--- src/rtl/fifo_get_drain.sv ---
// Get-side drain stage: fetches words from the token-ring FIFO into a small
// circular buffer and presents them downstream on a valid/ready stream.
module fifo_get_drain #(
    parameter int N_BITS = 32,
    parameter int DEPTH  = 4,
    parameter int CNT_W  = 16
) (
    input  logic              clk_get,
    input  logic              reset,
    input  logic              enable,
    input  logic              flush,
    input  logic              empty_in,
    input  logic [N_BITS-1:0] data_get,
    output logic              req_get,
    output logic              out_valid,
    input  logic              out_ready,
    output logic [N_BITS-1:0] out_data,
    output logic [CNT_W-1:0]  word_cnt,
    output logic              busy
);

    // state    | meaning
    // ST_IDLE  | no fetching; buffered words still deliverable
    // ST_RUN   | fetching from the FIFO while space allows
    // ST_FLUSH | no fetching, head hidden, waiting for in-flight word to drop

    localparam int PTR_W = $clog2(DEPTH);
    localparam int OCC_W = PTR_W + 1;
    localparam logic [OCC_W:0] FULL_LVL = (OCC_W + 1)'(DEPTH);

    typedef enum logic [1:0] {
        ST_IDLE,
        ST_RUN,
        ST_FLUSH
    } state_t;

    state_t             state;
    state_t             state_nxt;
    logic               inflight;
    logic [N_BITS-1:0]  mem [DEPTH];
    logic [PTR_W-1:0]   rd_ptr;
    logic [PTR_W-1:0]   wr_ptr;
    logic [OCC_W-1:0]   occ;
    logic [OCC_W:0]     occ_pend;
    logic               push;
    logic               pop;

    // Reserve a slot for the in-flight word so the buffer cannot overflow.
    assign occ_pend  = {1'b0, occ} + {{OCC_W{1'b0}}, inflight};
    assign req_get   = (state == ST_RUN) && !empty_in && (occ_pend < FULL_LVL);
    assign out_valid = (occ != '0) && (state != ST_FLUSH);
    assign out_data  = mem[rd_ptr];
    assign busy      = (state != ST_IDLE) || inflight;
    assign push      = inflight && (state != ST_FLUSH);
    assign pop       = out_valid && out_ready;

    always_comb begin
        state_nxt = state;
        if (flush) begin
            state_nxt = ST_FLUSH;
        end else begin
            case (state)
                ST_IDLE:  if (enable)    state_nxt = ST_RUN;
                ST_RUN:   if (!enable)   state_nxt = ST_IDLE;
                ST_FLUSH: if (!inflight) state_nxt = ST_IDLE;
                default:                 state_nxt = ST_IDLE;
            endcase
        end
    end

    always_ff @(posedge clk_get) begin
        if (reset) begin
            state    <= ST_IDLE;
            inflight <= 1'b0;
            rd_ptr   <= '0;
            wr_ptr   <= '0;
            occ      <= '0;
            word_cnt <= '0;
            for (int i = 0; i < DEPTH; i++) begin
                mem[i] <= '0;
            end
        end else begin
            state    <= state_nxt;
            inflight <= req_get;
            if (pop) begin
                word_cnt <= word_cnt + CNT_W'(1);
            end
            // Holding the buffer empty for the whole flush leaves it cleared on exit.
            if (state == ST_FLUSH) begin
                rd_ptr <= '0;
                wr_ptr <= '0;
                occ    <= '0;
            end else begin
                if (push) begin
                    mem[wr_ptr] <= data_get;
                    wr_ptr      <= wr_ptr + PTR_W'(1);
                end
                if (pop) begin
                    rd_ptr <= rd_ptr + PTR_W'(1);
                end
                if (push && !pop) begin
                    occ <= occ + OCC_W'(1);
                end else if (pop && !push) begin
                    occ <= occ - OCC_W'(1);
                end
            end
        end
    end

endmodule

--- config.mk ---
export PLATFORM = ihp-sg13g2
export DESIGN_NAME = fifo_get_drain
export DESIGN_NICKNAME = d
export VERILOG_FILES = /design/src/rtl/fifo_get_drain.sv
export SDC_FILE = /design/constraint.sdc
export NUM_CORES = 1
export LEC_CHECK = 0
export ABC_CLOCK_PERIOD_IN_PS = 1600
export BUFFER_PORTS_ARGS = -buffer_cell sg13g2_buf_2
export CAP_MARGIN = 20
export CORE_MARGIN = 18
export CORE_UTILIZATION = 58
export DETAILED_ROUTE_END_ITERATION = 8
export GPL_ROUTABILITY_DRIVEN = 0
export PLACE_DENSITY_LB_ADDON = 0.25
export RECOVER_POWER = 50
export REMOVE_ABC_BUFFERS = 1
export SETUP_SLACK_MARGIN = 0.02
export SLEW_MARGIN = 20
export SYNTH_ARGS = -nofsm -noshare
export SYNTH_HDL_FRONTEND = slang
export SYNTH_SLANG_ARGS = --single-unit
--- constraint.sdc ---
create_clock -name clk_get -period 1.6 [get_ports clk_get]
set_clock_uncertainty 0.2 [all_clocks]
set_input_delay 0 -clock clk_get [delete_from_list [all_inputs] [get_ports clk_get]]
set_output_delay 0 -clock clk_get [all_outputs]
set_load 0.02 [all_outputs]
--- ihp-sg13g2_excerpts/config.mk ---
# Some lines of ihp-sg13g2/config.mk
# The design's config.mk overrides what is set with ?=.
export DONT_USE_CELLS += \
sg13g2_lgcp_1 \
sg13g2_sighold \
sg13g2_slgcp_1 \
sg13g2_dfrbp_2
export IO_PLACER_V ?= Metal2
export IO_PLACER_H ?= Metal3
export MIN_ROUTING_LAYER    ?= Metal2
export MAX_ROUTING_LAYER    ?= Metal5
--- ihp-sg13g2_excerpts/tech.lef ---
# Some lines of ihp-sg13g2/lef/sg13g2_tech.lef
LAYER Metal2
  TYPE ROUTING ;
  DIRECTION VERTICAL ;
  PITCH 0.48 ;
  WIDTH 0.20 ;
END Metal2
LAYER Metal3
  TYPE ROUTING ;
  DIRECTION HORIZONTAL ;
  PITCH 0.42 ;
  WIDTH 0.20 ;
END Metal3
LAYER Metal4
  TYPE ROUTING ;
  DIRECTION VERTICAL ;
  PITCH 0.48 ;
  WIDTH 0.20 ;
END Metal4
LAYER Metal5
  TYPE ROUTING ;
  DIRECTION HORIZONTAL ;
  PITCH 0.42 ;
  WIDTH 0.20 ;
END Metal5
# Some lines of ihp-sg13g2/lef/sg13g2_stdcell.lef
SITE CoreSite
  CLASS CORE ;
  SIZE 0.48 BY 3.78 ;
END CoreSite
--- ihp-sg13g2_excerpts/setRC.tcl ---
# Some lines of ihp-sg13g2/setRC.tcl
# kohm/um and pF/um, for estimates until the routed wires are extracted.
set_layer_rc -layer Metal2 -resistance 2.53519E-03 -capacitance 1.69121E-04
set_layer_rc -layer Metal3 -resistance 1.54329E-03 -capacitance 1.82832E-04
set_layer_rc -layer Metal4 -resistance 6.31424E-04 -capacitance 1.66454E-04
set_layer_rc -layer Metal5 -resistance 6.84051E-04 -capacitance 8.57431E-05
set_wire_rc -signal -resistance 2.07259E-03 -capacitance 1.73072E-04
set_wire_rc -clock -resistance 2.48603E-03 -capacitance 1.44812E-04
--- ihp-sg13g2_excerpts/cells.lib ---
/* Excerpt of the cell library that the flow read, with its values unchanged. It holds, for a
   selection of cell families, the type with the most instances after synthesis of run 1. It also
   covers part of the worst setup path after synthesis of run 1. Delay tables are given for some
   arcs of that path, cut to the rows and columns near its slews and loads. Where several tables fit
   an arc's edges, the slowest sets its delay; tables that set no delay on this path are left out.
   The other tables are samples, cut to their first index points. Everything else is left out. */
/* ihp-sg13g2/lib/sg13g2_stdcell_typ_1p20V_25C.lib */
library (sg13g2_stdcell_typ_1p20V_25C) {
  delay_model : table_lookup;
  capacitive_load_unit (1,pf);
  leakage_power_unit : "1pW";
  time_unit : "1ns";
  voltage_unit : "1V";
  nom_temperature : 25;
  nom_voltage : 1.2;
  operating_conditions (sg13g2_stdcell_typ_1p20V_25C) {
    process : 1;
    temperature : 25;
    voltage : 1.2;
  }
  lu_table_template (TIMING_DELAY_7x7ds1) {
    variable_1 : input_net_transition;
    variable_2 : total_output_net_capacitance;
  }
  power_lut_template (passive_POWER_7x1ds1) {
    variable_1 : input_transition_time;
  }
  cell (sg13g2_dfrbpq_1) {
    area : 48.9888;
    cell_leakage_power : 510.516;
    pin (Q) {
      direction : "output";
      function : "IQ";
      timing () {
        related_pin : "CLK";
        timing_sense : non_unate;
        timing_type : rising_edge;
        cell_rise (TIMING_DELAY_7x7ds1) {
          index_1 ("0.0186, 0.0966, 0.174");
          index_2 ("0.001, 0.0234, 0.039, 0.0648");
          values ( \
            "0.156312, 0.221556, 0.264872, 0.336742", \
            "0.193883, 0.259702, 0.303134, 0.374646", \
            "0.219552, 0.28525, 0.328671, 0.400172" \
          );
        }
      }
    }
    pin (CLK) {
      direction : "input";
      capacitance : 0.00276968;
      rise_capacitance : 0.00296935;
      fall_capacitance : 0.00253673;
      internal_power () {
        rise_power (passive_POWER_7x1ds1) {
          index_1 ("0.0186, 0.0966");
          values ( \
            "0.0110468, 0.0106605" \
          );
        }
      }
    }
    pin (D) {
      direction : "input";
      capacitance : 0.00141962;
      rise_capacitance : 0.00140953;
      fall_capacitance : 0.00142972;
    }
    pin (RESET_B) {
      direction : "input";
      capacitance : 0.00508666;
      rise_capacitance : 0.00509659;
      fall_capacitance : 0.00507838;
    }
    ff (IQ,IQN) {
      clear : "RESET_B'";
      clocked_on : "CLK";
      next_state : "D";
    }
  }
  cell (sg13g2_mux2_1) {
    area : 18.144;
    cell_leakage_power : 246.339;
    pin (X) {
      direction : "output";
      function : "(!S*A0)+(S*A1)";
      timing () {
        related_pin : "S";
        timing_sense : negative_unate;
        timing_type : combinational;
        when : "(A0 * !A1)";
        cell_fall (TIMING_DELAY_7x7ds1) {
          index_1 ("0.0186, 0.0966, 0.174");
          index_2 ("0.001, 0.0234, 0.039");
          values ( \
            "0.138607, 0.204684, 0.240811", \
            "0.171992, 0.237997, 0.274246", \
            "0.193266, 0.259153, 0.295551" \
          );
        }
      }
    }
    pin (A0) {
      direction : "input";
      capacitance : 0.00278055;
      rise_capacitance : 0.00282301;
      fall_capacitance : 0.00273808;
    }
    pin (A1) {
      direction : "input";
      capacitance : 0.00288461;
      rise_capacitance : 0.0029269;
      fall_capacitance : 0.00284232;
    }
    pin (S) {
      direction : "input";
      capacitance : 0.00505031;
      rise_capacitance : 0.00509659;
      fall_capacitance : 0.00500403;
    }
  }
  cell (sg13g2_nand2_1) {
    area : 7.2576;
    cell_leakage_power : 81.2456;
    pin (Y) {
      direction : "output";
      function : "!(A*B)";
    }
    pin (A) {
      direction : "input";
      capacitance : 0.00288593;
      rise_capacitance : 0.00292764;
      fall_capacitance : 0.00284422;
    }
    pin (B) {
      direction : "input";
      capacitance : 0.00297812;
      rise_capacitance : 0.00309603;
      fall_capacitance : 0.0028602;
    }
  }
  cell (sg13g2_nand4_1) {
    area : 10.8864;
    pin (Y) {
      direction : "output";
      function : "!(A*B*C*D)";
      timing () {
        related_pin : "C";
        timing_sense : negative_unate;
        timing_type : combinational;
        cell_fall (TIMING_DELAY_7x7ds1) {
          index_1 ("0.0966, 0.174");
          index_2 ("0.001, 0.0234");
          values ( \
            "0.10484, 0.287102", \
            "0.122763, 0.31317" \
          );
        }
      }
    }
    pin (A) {
      direction : "input";
      capacitance : 0.00287103;
      rise_capacitance : 0.00290247;
      fall_capacitance : 0.00283958;
    }
    pin (B) {
      direction : "input";
      capacitance : 0.00301034;
      rise_capacitance : 0.00310698;
      fall_capacitance : 0.00291369;
    }
    pin (C) {
      direction : "input";
      capacitance : 0.00302907;
      rise_capacitance : 0.00313842;
      fall_capacitance : 0.00291972;
    }
    pin (D) {
      direction : "input";
      capacitance : 0.00299934;
      rise_capacitance : 0.00312127;
      fall_capacitance : 0.00287742;
    }
  }
  cell (sg13g2_nor2b_1) {
    area : 9.072;
    cell_leakage_power : 130.258;
    pin (Y) {
      direction : "output";
      function : "!(A+!B_N)";
    }
    pin (A) {
      direction : "input";
      capacitance : 0.00292348;
      rise_capacitance : 0.00299738;
      fall_capacitance : 0.00284958;
    }
    pin (B_N) {
      direction : "input";
      capacitance : 0.00226593;
      rise_capacitance : 0.00229613;
      fall_capacitance : 0.00223574;
    }
  }
  cell (sg13g2_nor4_1) {
    area : 10.8864;
    pin (Y) {
      direction : "output";
      function : "!(A+B+C+D)";
      timing () {
        related_pin : "C";
        timing_sense : negative_unate;
        timing_type : combinational;
        cell_rise (TIMING_DELAY_7x7ds1) {
          index_1 ("0.0186, 0.0966");
          index_2 ("0.001, 0.0234");
          values ( \
            "0.0976314, 0.364548", \
            "0.121566, 0.390387" \
          );
        }
      }
    }
    pin (A) {
      direction : "input";
      capacitance : 0.00298675;
      rise_capacitance : 0.0029524;
      fall_capacitance : 0.00302109;
    }
    pin (B) {
      direction : "input";
      capacitance : 0.003003;
      rise_capacitance : 0.00299387;
      fall_capacitance : 0.00301212;
    }
    pin (C) {
      direction : "input";
      capacitance : 0.00297233;
      rise_capacitance : 0.00298617;
      fall_capacitance : 0.00295848;
    }
    pin (D) {
      direction : "input";
      capacitance : 0.00283259;
      rise_capacitance : 0.00292446;
      fall_capacitance : 0.00274073;
    }
  }
  cell (sg13g2_o21ai_1) {
    area : 9.072;
    cell_leakage_power : 126.64;
    pin (Y) {
      direction : "output";
      function : "!((A1+A2)*B1)";
    }
    pin (A1) {
      direction : "input";
      capacitance : 0.00337155;
      rise_capacitance : 0.00346418;
      fall_capacitance : 0.00327892;
    }
    pin (A2) {
      direction : "input";
      capacitance : 0.0033406;
      rise_capacitance : 0.00352754;
      fall_capacitance : 0.00315366;
    }
    pin (B1) {
      direction : "input";
      capacitance : 0.00320963;
      rise_capacitance : 0.00329962;
      fall_capacitance : 0.00311964;
    }
  }
  cell (sg13g2_or4_2) {
    area : 16.3296;
    pin (X) {
      direction : "output";
      function : "(A+B+C+D)";
      timing () {
        related_pin : "D";
        timing_sense : positive_unate;
        timing_type : combinational;
        cell_fall (TIMING_DELAY_7x7ds1) {
          index_1 ("0.0966, 0.174, 0.3294");
          index_2 ("0.001, 0.0468, 0.078");
          values ( \
            "0.212708, 0.317836, 0.363231", \
            "0.239482, 0.344936, 0.39013", \
            "0.286299, 0.392996, 0.438613" \
          );
        }
      }
    }
    pin (A) {
      direction : "input";
      capacitance : 0.00256792;
      rise_capacitance : 0.0025786;
      fall_capacitance : 0.00255723;
    }
    pin (B) {
      direction : "input";
      capacitance : 0.00249513;
      rise_capacitance : 0.00252724;
      fall_capacitance : 0.00246302;
    }
    pin (C) {
      direction : "input";
      capacitance : 0.0024635;
      rise_capacitance : 0.00251222;
      fall_capacitance : 0.00241478;
    }
    pin (D) {
      direction : "input";
      capacitance : 0.00237806;
      rise_capacitance : 0.00248319;
      fall_capacitance : 0.00227294;
    }
  }
}
Yosys cells after proc, flatten, opt, wreduce, memory -nomap -nowiden
Memory sizes are Yosys's and may differ from the RTL's. A register that Yosys moved wholly into a read port is not among the register bits.
Cells that the tools add are included.
{ "word_totals": {"register_bits": 26, "mem_bits_rw": 128, "in_bits": 38, "out_inout_bits": 51, "wordCells": 62, "memories": 1} }
{ "mem_list": {"columns": ["memory", "words", "width", "rd", "rd_clocked_by_memory_dff", "write_ports", "line_no", "source"], "rows": [
  ["mem", 4, 32, 1, 1, 4, "40", "logic [N_BITS-1:0] mem [DEPTH];"]
]} }
{ "classes": {"addsub": 6, "n_lt_le_gt_ge": 1, "n_eq_ne": 9, "mux": 18, "n_reduce_logical": 20} }
{ "ops": {"columns": ["op", "count"], "rows": [
  ["32-bit two-way mux", 1],
  ["32-bit OR reduction", 1],
  ["16-bit by 1-bit adder with 16-bit output (second input constant)", 1],
  ["2-bit two-way mux", 7],
  ["3-bit inequality test (second input constant)", 3],
  ["2-bit inequality test (second input constant)", 4],
  ["1-bit logical AND", 7],
  ["1-bit two-way mux", 7],
  ["3-bit two-way mux", 2],
  ["2-bit one-hot mux with 3 select lines", 1],
  ["3-bit AND reduction", 2],
  ["2-bit by 1-bit adder with 2-bit output (second input constant)", 2],
  ["3-bit by 1-bit adder with 4-bit output", 1],
  ["4-bit by 3-bit less-than comparator with 1-bit output (second input constant)", 1],
  ["2-bit nonzero test", 2],
  ["2-bit OR reduction", 2],
  ["3-bit by 1-bit adder with 3-bit output (second input constant)", 1],
  ["1-bit zero test", 3],
  ["3-bit nonzero test", 1],
  ["3-bit by 1-bit subtractor with 3-bit output (second input constant)", 1],
  ["2-bit by 1-bit equality test with 1-bit output (second input constant)", 1],
  ["2-bit equality test (second input constant)", 1],
  ["2-bit zero test", 1],
  ["1-bit logical OR", 1]
]} }

Depth between registers and ports, before layout
Gate-level depths: netlist of run 1.
{ "logic_depth": {"depth_word": 8, "depth_mapped": 7, "depth_no_buf": 4} }

Worst setup path after synthesis of run 1
Ideal clock, no wire load.
{ "synth_path": {"kind": "register to register", "startpoint": "reg word_cnt[3]", "endpoint": "reg word_cnt[15]", "setup_ps": 122, "t_arrival_ps": 1027, "required_ps": 1278, "setup_slack_ps": 251, "stages_incl_launch_ff": 5, "n_path_buf": 0, "period_less_slack_ps": 1349, "path_cell_list": "dfrbpq_1 -> nand4_1 -> or4_2 -> nor4_1 -> mux2_1"} }
{ "synth_via": {"elab_chain_len": 1} }
{ "synth_rtl": {"columns": ["item", "line_no", "source"], "rows": [
  ["start: declaration", "18", "output logic [CNT_W-1:0] word_cnt,"],
  ["start signal: assignment", "86", "word_cnt <= word_cnt + CNT_W'(1);"],
  ["16-bit by 1-bit adder with 16-bit output", "86", null]
]} }
Every way passes these cells.
A chain may end at the register's enable or synchronous reset.

Cells and area after synthesis of run 1, for the excerpt's cell types
{ "synth_cell_usage": {"columns": ["cell", "count", "total_area_um2"], "rows": [
  ["nand2_1", 159, 1154.0],
  ["dfrbpq_1", 156, 7642.3],
  ["o21ai_1", 91, 825.6],
  ["mux2_1", 52, 943.5],
  ["nor2b_1", 41, 372.0],
  ["nor4_1", 8, 87.1],
  ["nand4_1", 6, 65.3],
  ["or4_2", 1, 16.3],
  ["types not in the excerpt (27)", 195, 2732.5],
  ["all cells", 709, 13838.4]
]} }

Worst setup path after synthesis of run 1, arc by arc
Ideal clock, no wire load.
{ "synth_launch": {"kind": "register to register", "launch_clk_at_ns": 0.0000} }
{ "synth_path_arcs": {"columns": ["cell", "arc", "edges", "in_slew_ns", "fanout", "output_load_pF", "arc_delay_ns"], "rows": [
  ["dfrbpq_1", "CLK to Q", "rise to rise", 0.0000, 4, 0.0317, 0.2356],
  ["nand4_1", "C to Y", "rise to fall", 0.1364, 3, 0.0101, 0.1897],
  ["or4_2", "D to X", "fall to fall", 0.1568, 3, 0.0093, 0.2526],
  ["nor4_1", "C to Y", "fall to rise", 0.0635, 1, 0.0051, 0.1604],
  ["mux2_1", "S to X", "rise to fall", 0.1543, 1, 0.0014, 0.1891]
]} }
{ "synth_capture": {"t_arrival_ns": 1.0274, "required_ns": 1.2782, "setup_slack_ns": 0.2509} }

==> results of run 1 <==
cell type report:
| cell class | instances | share of cell area (%) |
|---|---|---|
| tie | 156 | 6.066 |
| timing repair buffer | 244 | 14.42 |
| inverter | 31 | 0.9138 |
| sequential | 156 | 40.95 |
| multi-input combinational | 469 | 29.47 |
| clock buffer | 49 | 8.059 |
| clock inverter | 4 | 0.1167 |
logic make-up (layout without fill, tap and decap cells):
family	after synthesis	in the layout	synth area share (%)
DFF	156	156	55.22
AOI/OAI and AO/OA	97	97	6.359
other	1	156	0.05245
buffers and inverters	83	328	5.048
and+or+nand+nor	278	278	16.64
xor gates and xnor gates	10	10	1.049
muxes	84	84	15.63
cell usage in the layout (no fill, tap or decap), drive strengths merged, types with 3 or more instances in the layout:
cell / n
buf: 219
nand2: 160
tiehi: 156
dfrbpq: 156
o21ai: 91
dlygate4sd3: 74
mux2: 52
nor2b: 41
inv: 35
mux4: 32
nor2: 25
nor4: 11
and2: 10
nand4: 6
xnor2: 6
a21oi: 6
nor3: 6
nand3: 5
xor2: 4
nand2b: 4
or3: 3
power by group:
part / internal, mW / switching (mW) / total (mW)
Combinational: 0.173 / 0.175 / 0.348
Clock: 2.97 / 1.36 / 4.33
Sequential: 5.30 / 0.00601 / 5.30
worst max-delay path: stages (launching register included):
cell and delay [ns]:
sg13g2_dfrbpq_2 0.25, sg13g2_buf_8 0.13, sg13g2_buf_1 0.18, sg13g2_mux4_1 0.27, sg13g2_buf_2 0.10
state kept, by name, summed over array words and instances, names as in the netlist, named ones only:
register and count:
inflight 1, mem 128, occ 3, rd_ptr 2, state 2, word_cnt 16
wr_ptr 2
worst paths after layout:
check	startpoint	end	slack [ns]	depth (start not counted)
hold / removal	data_get[5]	mem[1][5]$_SDFFCE_PN0P_	0.004	4
setup / recovery	register	out_data[2]	0.09	4
hold reg to reg	mem[2][18]$_SDFFCE_PN0P_	mem[2][18]$_SDFFCE_PN0P_	0.09	2
setup reg to reg	state[1]$_SDFFE_PP0P_	mem[1][7]$_SDFFCE_PN0P_	0.11	6
metrics by stage:
| stage | utilization [%] | setup WS, ns | hold slack (ns) | area, um^2 |
|---|---|---|---|---|
| 6_report | 80.12 | 0.09419 | 0.003891 | 18660 |
| 5_1_grt | 80.12 | 0.001877 | 0.006163 | 18660 |
| 4_1_cts | 80.27 | 0.03217 | 0.0009689 | 18700 |
| 3_5_place_dp | 68.53 | 0.1300 | -0.06749 | 15960 |
| 3_3_place_gp | 68.53 | 0.1731 | -0.06545 | 15960 |
| 2_1_floorplan | - | -2.051 | -0.1473 | 14440 |
timing repair:
item,CTS,global route
gates resized for setup,1,3
setup endpoints to repair,4,10
hold buffers,74,0
endpoints found under the hold margin,156,0
per-layer routing:
layer / part of all wire, % / track usage [%] / vias up
Metal5: 0 / 0 / -
Metal4: 4.4 / 0.1355 / 0
Metal3: 41 / 15.98 / 216
Metal2: 55 / 29.12 / 3024
Metal1: - / - / 3205
==> summary.json, run 1 <==
{
  "synthesis": {
    "synth_top_cells_by_area": "sg13g2_dfrbpq_1 (55%), sg13g2_mux4_1 (8.8%), sg13g2_nand2_1 (8.3%)",
    "yosysTopAreaCell": "sg13g2_dfrbpq_1",
    "syn-instance-count": 709,
    "yosysSeqAreaShare_pct": 55.22,
    "synth_common_cells": "sg13g2_nand2_1 (159), sg13g2_dfrbpq_1 (156), sg13g2_o21ai_1 (91), sg13g2_mux2_1 (52), sg13g2_nor2b_1 (41)",
    "synthDominantCellAreaShare_pct": 55.22,
    "yosys.cell_count.top_type": "sg13g2_nand2_1",
    "yosysUniqueCellTypes": 35,
    "total_standard_cell_area_after_synthesis_mm2": 0.01384,
    "synth_ff_type": "sg13g2_dfrbpq_1",
    "synthesis.area_per_instance_um2": 19.52,
    "synthesis.yosys.warnings": 1,
    "yosys_register_bits": 156
  },
  "pwr": {
    "power.density_mw_per_mm2": 534.9,
    "fin_total_pwr_mw": 9.983,
    "power.ir.vdd_worst_uv": 8409,
    "cellLeakagePower_nw": 446.5
  },
  "grt": {
    "grt_remaining_overflow": 0,
    "number_of_global_route_vias_before_repair": 6627,
    "grt_antenna_before_repair": 0,
    "grt_start_max_net_pins": 17,
    "first_pass_grt_wire_length_um": 45710,
    "groute.usage.overall_pct": 10.93
  },
  "status": {
    "outcome": "complete, but fails checks",
    "failed_checks": "fanout limit"
  },
  "timing": {
    "grt_setup_unrepaired": "no",
    "setup-tns-final_ns": 0,
    "finalSetupViolCount": 0,
    "worst-slew-pin-transition_ns": 0.2855,
    "fin_crit_ns": 1.506,
    "fmax_ghz": 0.6641,
    "finalCritPeriodShare_pct": 94.11,
    "slew_viols_final": 0,
    "worst_slew_margin_relative_to_its_limit_pct": 88.61,
    "report.final.hold_viol_count": 0,
    "drv_fanout": 1
  },
  "flow_run": {
    "cap_viol_max_count": 0
  },
  "setup_path": {
    "criticalPathCategory": "reg2out",
    "endpoint_kind": "output port",
    "critPathArrivalTime_ns": 1.31,
    "cp.required_ns": 1.40,
    "critPathLaunchType": "register",
    "critPathMaxFanout": 8
  },
  "floorplan": {
    "design.die.area_mm2": 0.03628,
    "fp.coreArea_mm2": 0.02330,
    "floorplan_row_count": 40,
    "die-width_um": 190.5,
    "ioPinCount": 89,
    "tap-cell-count": 0,
    "die_boundary_height_um": 190.5,
    "initial_utilization_pct": 59.40
  },
  "cts": {
    "cts_root_buffer": "sg13g2_buf_8",
    "numCtsBuffers": 49,
    "clock_tree_buffer_depth": 3,
    "clock_sinks": 156,
    "cts_tree": "built",
    "postCtsSetupBuffers": 0,
    "cts.reportedPaths.clkPinSlew_ns": 0.03,
    "clk-insertion-delay-late_ns": 0.37,
    "cts_htree_levels": 5
  },
  "route": {
    "metal2Wirelength_um": 16210,
    "detailedRoute.firstPassIterationCount": 4,
    "postRouteWirelength_um": 29630,
    "viasPerCell": 5.812,
    "routed-via-count": 6445,
    "dr_wl_metal3_um": 12110,
    "wl_metal4_um": 1318,
    "post_drt_wl_per_cell_um": 26.72,
    "dr.first_iter.drc_count": 388,
    "drc_errors": 0,
    "drt.antenna.violating_nets": 0
  },
  "cells_and_area": {
    "post_layout_nonfiller_instances": 1109,
    "ff_latch_area_mm2": 0.007644,
    "drive_gt1_share_pct": 13.17,
    "insertedDiodeCount": 0,
    "multiInputGateArea_mm2": 0.005501,
    "number_of_fill_cells": 820,
    "fin_nets": 1145,
    "layout-area-overhead-vs-synth_pct": 34.88
  },
  "place": {
    "placement.io_buffers": 88,
    "hpwl_um": 19470,
    "cell_count_post_placement": 982
  },
  "hold_path": {
    "min_path_type": "in2reg"
  }
}
(Power assumes the default switching activity.)
==> run 2: changes to the inputs <==
--- a/config.mk
+++ b/config.mk
@@ -13,7 +13,6 @@
 export DETAILED_ROUTE_END_ITERATION = 8
 export GPL_ROUTABILITY_DRIVEN = 0
 export PLACE_DENSITY_LB_ADDON = 0.25
-export RECOVER_POWER = 50
 export REMOVE_ABC_BUFFERS = 1
 export SETUP_SLACK_MARGIN = 0.02
 export SLEW_MARGIN = 20
==> summary.json, run 2 (same netlist as run 1, synthesis figures left out) <==
{
  "hold_path": {
    "min_path_type": "in2reg",
    "min_path_cells": 4,
    "holdCritStartpoint": "data_get[5]",
    "worst_hold_end": "mem[1][5]$_SDFFCE_PN0P_"
  },
  "setup_path": {
    "critPathLaunchType": "register",
    "regToRegSetupSlack_ns": 0.11,
    "endpoint_kind": "output port",
    "criticalPathCategory": "reg2out",
    "critPathArrivalTime_ns": 1.31,
    "cp.required_ns": 1.40,
    "crit-reg2reg-launch": "state[1]$_SDFFE_PP0P_",
    "crit-reg2reg-capture": "word_cnt[15]$_SDFFE_PP0P_",
    "critPathMaxFanout": 8,
    "timing.reg2reg.worst_path_depth": 5
  },
  "floorplan": {
    "design.die.area_mm2": 0.03628,
    "die_boundary_height_um": 190.5,
    "tap-cell-count": 0,
    "initial_utilization_pct": 59.40,
    "ioPinCount": 89,
    "die-width_um": 190.5,
    "floorplan_row_count": 40,
    "fp.coreArea_mm2": 0.02330
  },
  "cells_and_area": {
    "final_core_utilization_pct": 80.33,
    "mostFrequentLayoutCells": "sg13g2_nand2_1 (159), sg13g2_tiehi (156), sg13g2_dfrbpq_1 (155), sg13g2_buf_2 (103), sg13g2_o21ai_1 (91)",
    "insertedDiodeCount": 0,
    "post_layout_nonfiller_instances": 1109,
    "largest_reg_flops": 128,
    "layout-area-overhead-vs-synth_pct": 35.24,
    "layout_commonest_cell": "sg13g2_nand2_1",
    "drive_gt1_share_pct": 15.42,
    "reg_top3": "mem: 128 flops, word_cnt: 16 flops, occ: 3 flops",
    "top_register": "mem",
    "fin_nets": 1145
  },
  "place": {
    "placement.io_buffers": 88,
    "hpwl_um": 19470,
    "cell_count_post_placement": 982
  },
  "cts": {
    "clock_sinks": 156,
    "cts_tree": "built",
    "cts_htree_levels": 5,
    "postCtsSetupBuffers": 0,
    "clk-insertion-delay-late_ns": 0.37,
    "clock_tree_buffer_depth": 3,
    "cts_root_buffer": "sg13g2_buf_8",
    "numCtsBuffers": 49,
    "cts.reportedPaths.clkPinSlew_ns": 0.03
  },
  "timing": {
    "slew_viols_final": 0,
    "fmax_ghz": 0.6641,
    "worst_slew_margin_relative_to_its_limit_pct": 88.32,
    "grt_setup_unrepaired": "no",
    "fin_crit_ns": 1.506,
    "finalSetupViolCount": 0,
    "report.final.hold_viol_count": 0,
    "worst-slew-pin-transition_ns": 0.2928,
    "setup-tns-final_ns": 0,
    "drv_fanout": 1,
    "finalCritPeriodShare_pct": 94.12
  },
  "route": {
    "drc_errors": 0,
    "post_drt_wl_per_cell_um": 26.65,
    "dr.first_iter.drc_count": 335,
    "viasPerCell": 5.814,
    "routed-via-count": 6448,
    "postRouteWirelength_um": 29560,
    "detailedRoute.firstPassIterationCount": 5,
    "drt.antenna.violating_nets": 0
  },
  "pwr": {
    "power.net_switching_mw": 1.538,
    "switching_share_pct": 15.41,
    "share_seq_of_total_power_pct": 53.1,
    "intPower_mw": 8.441,
    "comb_power_share_pct": 3.5,
    "cellLeakagePower_nw": 448.1,
    "power.clock.fraction_pct": 43.4,
    "power.density_mw_per_mm2": 533.2,
    "power.ir.vdd_worst_uv": 8287
  },
  "status": {
    "failed_checks": "fanout limit",
    "outcome": "complete, but fails checks"
  },
  "grt": {
    "number_of_global_route_vias_before_repair": 6627,
    "grt_remaining_overflow": 0,
    "groute.usage.overall_pct": 10.93,
    "grt_antenna_before_repair": 0,
    "first_pass_grt_wire_length_um": 45710,
    "grt_start_max_net_pins": 17
  },
  "flow_run": {
    "cap_viol_max_count": 0
  }
}
==> run 2: layout make-up <==
type	instances	area [um^2]
inverters	31	170.6
tie cells	156	1132
repair buffers	244	2742
flip-flops and latches	156	7644
clock buffers	49	1504
clock inverters	4	21.77
multi-input cells	469	5501
fillers	803	4581
==> run 2: per-stage QoR <==
| step | area [um^2] | setup slack [ns] | hold slack (ns) | power (mW) |
|---|---|---|---|---|
| 2_1_floorplan | 14440 | -2.051 | -0.1473 | 5.454 |
| 3_3_place_gp | 15960 | 0.1731 | -0.06545 | 5.563 |
| 3_5_place_dp | 15960 | 0.1300 | -0.06749 | 5.566 |
| 4_1_cts | 18700 | 0.03217 | 0.0009689 | 9.947 |
| 5_1_grt | 18720 | 0.001877 | 0.006172 | 10.21 |
| 6_report | 18720 | 0.09409 | 0.004496 | 9.979 |
==> run 2: worst max-delay path by stage <==
stage	cells past startpoint	endpoint	slack (ns)	start
2_1_floorplan	4	mem[1][0]$_SDFFCE_PN0P_	-2.05	inflight$_SDFF_PP0_
6_report	4	out_data[2]	0.09	register
4_1_cts	3	out_data[5]	0.03	register
5_1_grt	6	mem[1][7]$_SDFFCE_PN0P_	0.002	state[1]$_SDFFE_PP0P_
3_5_place_dp	5	word_cnt[15]$_SDFFE_PP0P_	0.13	state[1]$_SDFFE_PP0P_
3_3_place_gp	6	mem[2][31]$_SDFFCE_PN0P_	0.17	state[1]$_SDFFE_PP0P_
==> run 2: worst max-delay path: stages (launching register included) <==
cell,delay (ns)
sg13g2_dfrbpq_2,0.25
sg13g2_buf_8,0.13
sg13g2_buf_1,0.18
sg13g2_mux4_1,0.27
sg13g2_buf_2,0.10
==> run 2: per-layer routing <==
layer   routed length (um)  global-route usage, %  share of wire (%)
Metal2               16110                  29.12                 54
Metal3               12060                  15.98                 41
Metal4                1381                 0.1355                4.7
Metal5                  12                      0              0.041
==> run 2: what timing repair did <==
item                                    CTS  global route
endpoints found under the setup margin    4            10
gates resized for setup                   1             3
endpoints found under the hold margin   156             0
hold buffers                             74             0
==> run 2: power groups by stage <==
stage	logic, mW	clock network [mW]	registers (mW)
after floorplan	0.107	0	5.35
after global placement	0.217	0	5.35
after detailed placement	0.220	0	5.35
after CTS	0.331	4.31	5.30
after global routing	0.376	4.54	5.30
final	0.348	4.33	5.30
==> run 3: changes to the inputs <==
--- a/config.mk
+++ b/config.mk
@@ -13,7 +13,6 @@
 export DETAILED_ROUTE_END_ITERATION = 8
 export GPL_ROUTABILITY_DRIVEN = 0
 export PLACE_DENSITY_LB_ADDON = 0.25
-export REMOVE_ABC_BUFFERS = 1
 export SETUP_SLACK_MARGIN = 0.02
 export SLEW_MARGIN = 20
 export SYNTH_ARGS = -nofsm -noshare
==> summary.json, run 3 (same netlist as run 1, synthesis figures left out) <==
{
  "pwr": {
    "cellLeakagePower_nw": 423.9,
    "power.ir.vdd_worst_uv": 6415,
    "power.density_mw_per_mm2": 524.5,
    "fin_total_pwr_mw": 9.991
  },
  "timing": {
    "worst-slew-pin-transition_ns": 0.3346,
    "report.final.hold_viol_count": 0,
    "fin_crit_ns": 1.487,
    "fin_worst_hold_slack_ns": 0.01637,
    "setup-tns-final_ns": 0,
    "drv_fanout": 1,
    "fmax_ghz": 0.6725,
    "slew_viols_final": 0,
    "finalSetupViolCount": 0,
    "finalCritPeriodShare_pct": 92.94,
    "grt_setup_unrepaired": "yes",
    "worst_slew_margin_relative_to_its_limit_pct": 86.65,
    "setup_ws_ns": 0.1129
  },
  "route": {
    "wl_metal4_um": 883,
    "routed-via-count": 6303,
    "metal2Wirelength_um": 16530,
    "viasPerCell": 5.603,
    "detailedRoute.firstPassIterationCount": 5,
    "postRouteWirelength_um": 29130,
    "drc_errors": 0,
    "dr.first_iter.drc_count": 455,
    "post_drt_wl_per_cell_um": 25.89,
    "dr_wl_metal3_um": 11720,
    "drt.antenna.violating_nets": 0
  },
  "cts": {
    "postCtsSetupBuffers": 0,
    "cts_root_buffer": "sg13g2_buf_8",
    "cts_tree": "built",
    "clk-insertion-delay-late_ns": 0.37,
    "clock_tree_buffer_depth": 3,
    "cts.reportedPaths.clkPinSlew_ns": 0.02,
    "cts_htree_levels": 5,
    "numCtsBuffers": 49,
    "clock_sinks": 156
  },
  "grt": {
    "grt_remaining_overflow": 0,
    "grt_antenna_before_repair": 0,
    "first_pass_grt_wire_length_um": 46000,
    "number_of_global_route_vias_before_repair": 6603,
    "grt_start_max_net_pins": 17,
    "groute.usage.overall_pct": 10.95
  },
  "status": {
    "failed_checks": "fanout limit",
    "outcome": "complete, but fails checks"
  },
  "floorplan": {
    "fp.coreArea_mm2": 0.02330,
    "ioPinCount": 89,
    "die-width_um": 190.5,
    "die_boundary_height_um": 190.5,
    "floorplan_row_count": 40,
    "initial_utilization_pct": 59.40,
    "design.die.area_mm2": 0.03628,
    "tap-cell-count": 0
  },
  "place": {
    "hpwl_um": 19510,
    "placement.io_buffers": 88,
    "place_worst_setup_slack_ns": 0.08410
  },
  "setup_path": {
    "crit-reg2reg-launch": "state[1]$_SDFFE_PP0P_",
    "critPathArrivalTime_ns": 1.29,
    "cp.required_ns": 1.40,
    "critPathLaunchType": "register",
    "endpoint_kind": "output port",
    "critPathMaxFanout": 8,
    "criticalPathCategory": "reg2out"
  },
  "flow_run": {
    "cap_viol_max_count": 0
  },
  "cells_and_area": {
    "layout_commonest_cell": "sg13g2_nand2_1",
    "top_register": "mem",
    "insertedDiodeCount": 0,
    "reg_top3": "mem: 128 flops, word_cnt: 16 flops, occ: 3 flops",
    "fin_nets": 1161,
    "drive_gt1_share_pct": 14.93,
    "largest_reg_flops": 128,
    "final_core_utilization_pct": 81.76,
    "mostFrequentLayoutCells": "sg13g2_nand2_1 (159), sg13g2_tiehi (156), sg13g2_dfrbpq_1 (155), sg13g2_buf_2 (98), sg13g2_dlygate4sd3_1 (97)",
    "layout-area-overhead-vs-synth_pct": 37.64
  },
  "hold_path": {
    "min_path_type": "in2reg",
    "holdCritStartpoint": "data_get[29]"
  }
}
run 3: changes by cell type in the layout (fill, tap and decap cells not counted), sizes merged:
cell / before / now
dlygate4sd3: 74 / 97
buf: 219 / 212
run 3: worst max-delay path: stages (launching register included):
cell	delay [ns]
sg13g2_dfrbpq_2	0.31
sg13g2_buf_2	0.23
sg13g2_mux4_1	0.28
sg13g2_buf_2	0.11
run 3: path summary, 6_finish.rpt:
check / slack, ns / cells past startpoint / end
setup / recovery: 0.11 / 3 / out_data[23]
hold / removal: 0.02 / 4 / mem[2][29]$_SDFFCE_PN0P_
setup reg to reg: 0.13 / 6 / mem[2][7]$_SDFFCE_PN0P_
hold reg to reg: 0.10 / 2 / mem[1][29]$_SDFFCE_PN0P_
run 3: layout make-up:
type | count | area (um^2)
Fill cell | 829 | 4249
Clock buffer | 49 | 1504
Inverter | 31 | 170.6
Multi-Input combinational cell | 469 | 5494
Clock inverter | 4 | 21.77
Tie cell | 156 | 1132
Sequential cell | 156 | 7644
Timing Repair Buffer | 260 | 3081
run 3: power breakdown:
group	total [mW]	internal, mW	switching (mW)
Clock	4.30	2.97	1.33
Sequential	5.30	5.30	0.00633
Combinational	0.386	0.210	0.176
run 3: per-stage QoR:
| step | std cells | instance area (um^2) |
|---|---|---|
| after floorplan | 864 | 14960 |
| final | 1125 | 19050 |
| after global placement | 975 | 15930 |
| after CTS | 1124 | 19030 |
| after global routing | 1125 | 19050 |
| after detailed placement | 975 | 15930 |
run 3: metal layers:
layer	vias up	GRT usage [%]	share of wire (%)
Metal1	3231	-	-
Metal2	2912	29.81	57
Metal3	160	15.60	40
Metal4	0	0.06160	3.0
Metal5	-	0	0
run 3: repair_timing:
item                       in CTS  in global routing
gates resized for setup         1                  1
hold endpoints to repair      154                  1
hold buffers                   96                  1
pin swaps                       0                  1
setup endpoints to repair      16                 42
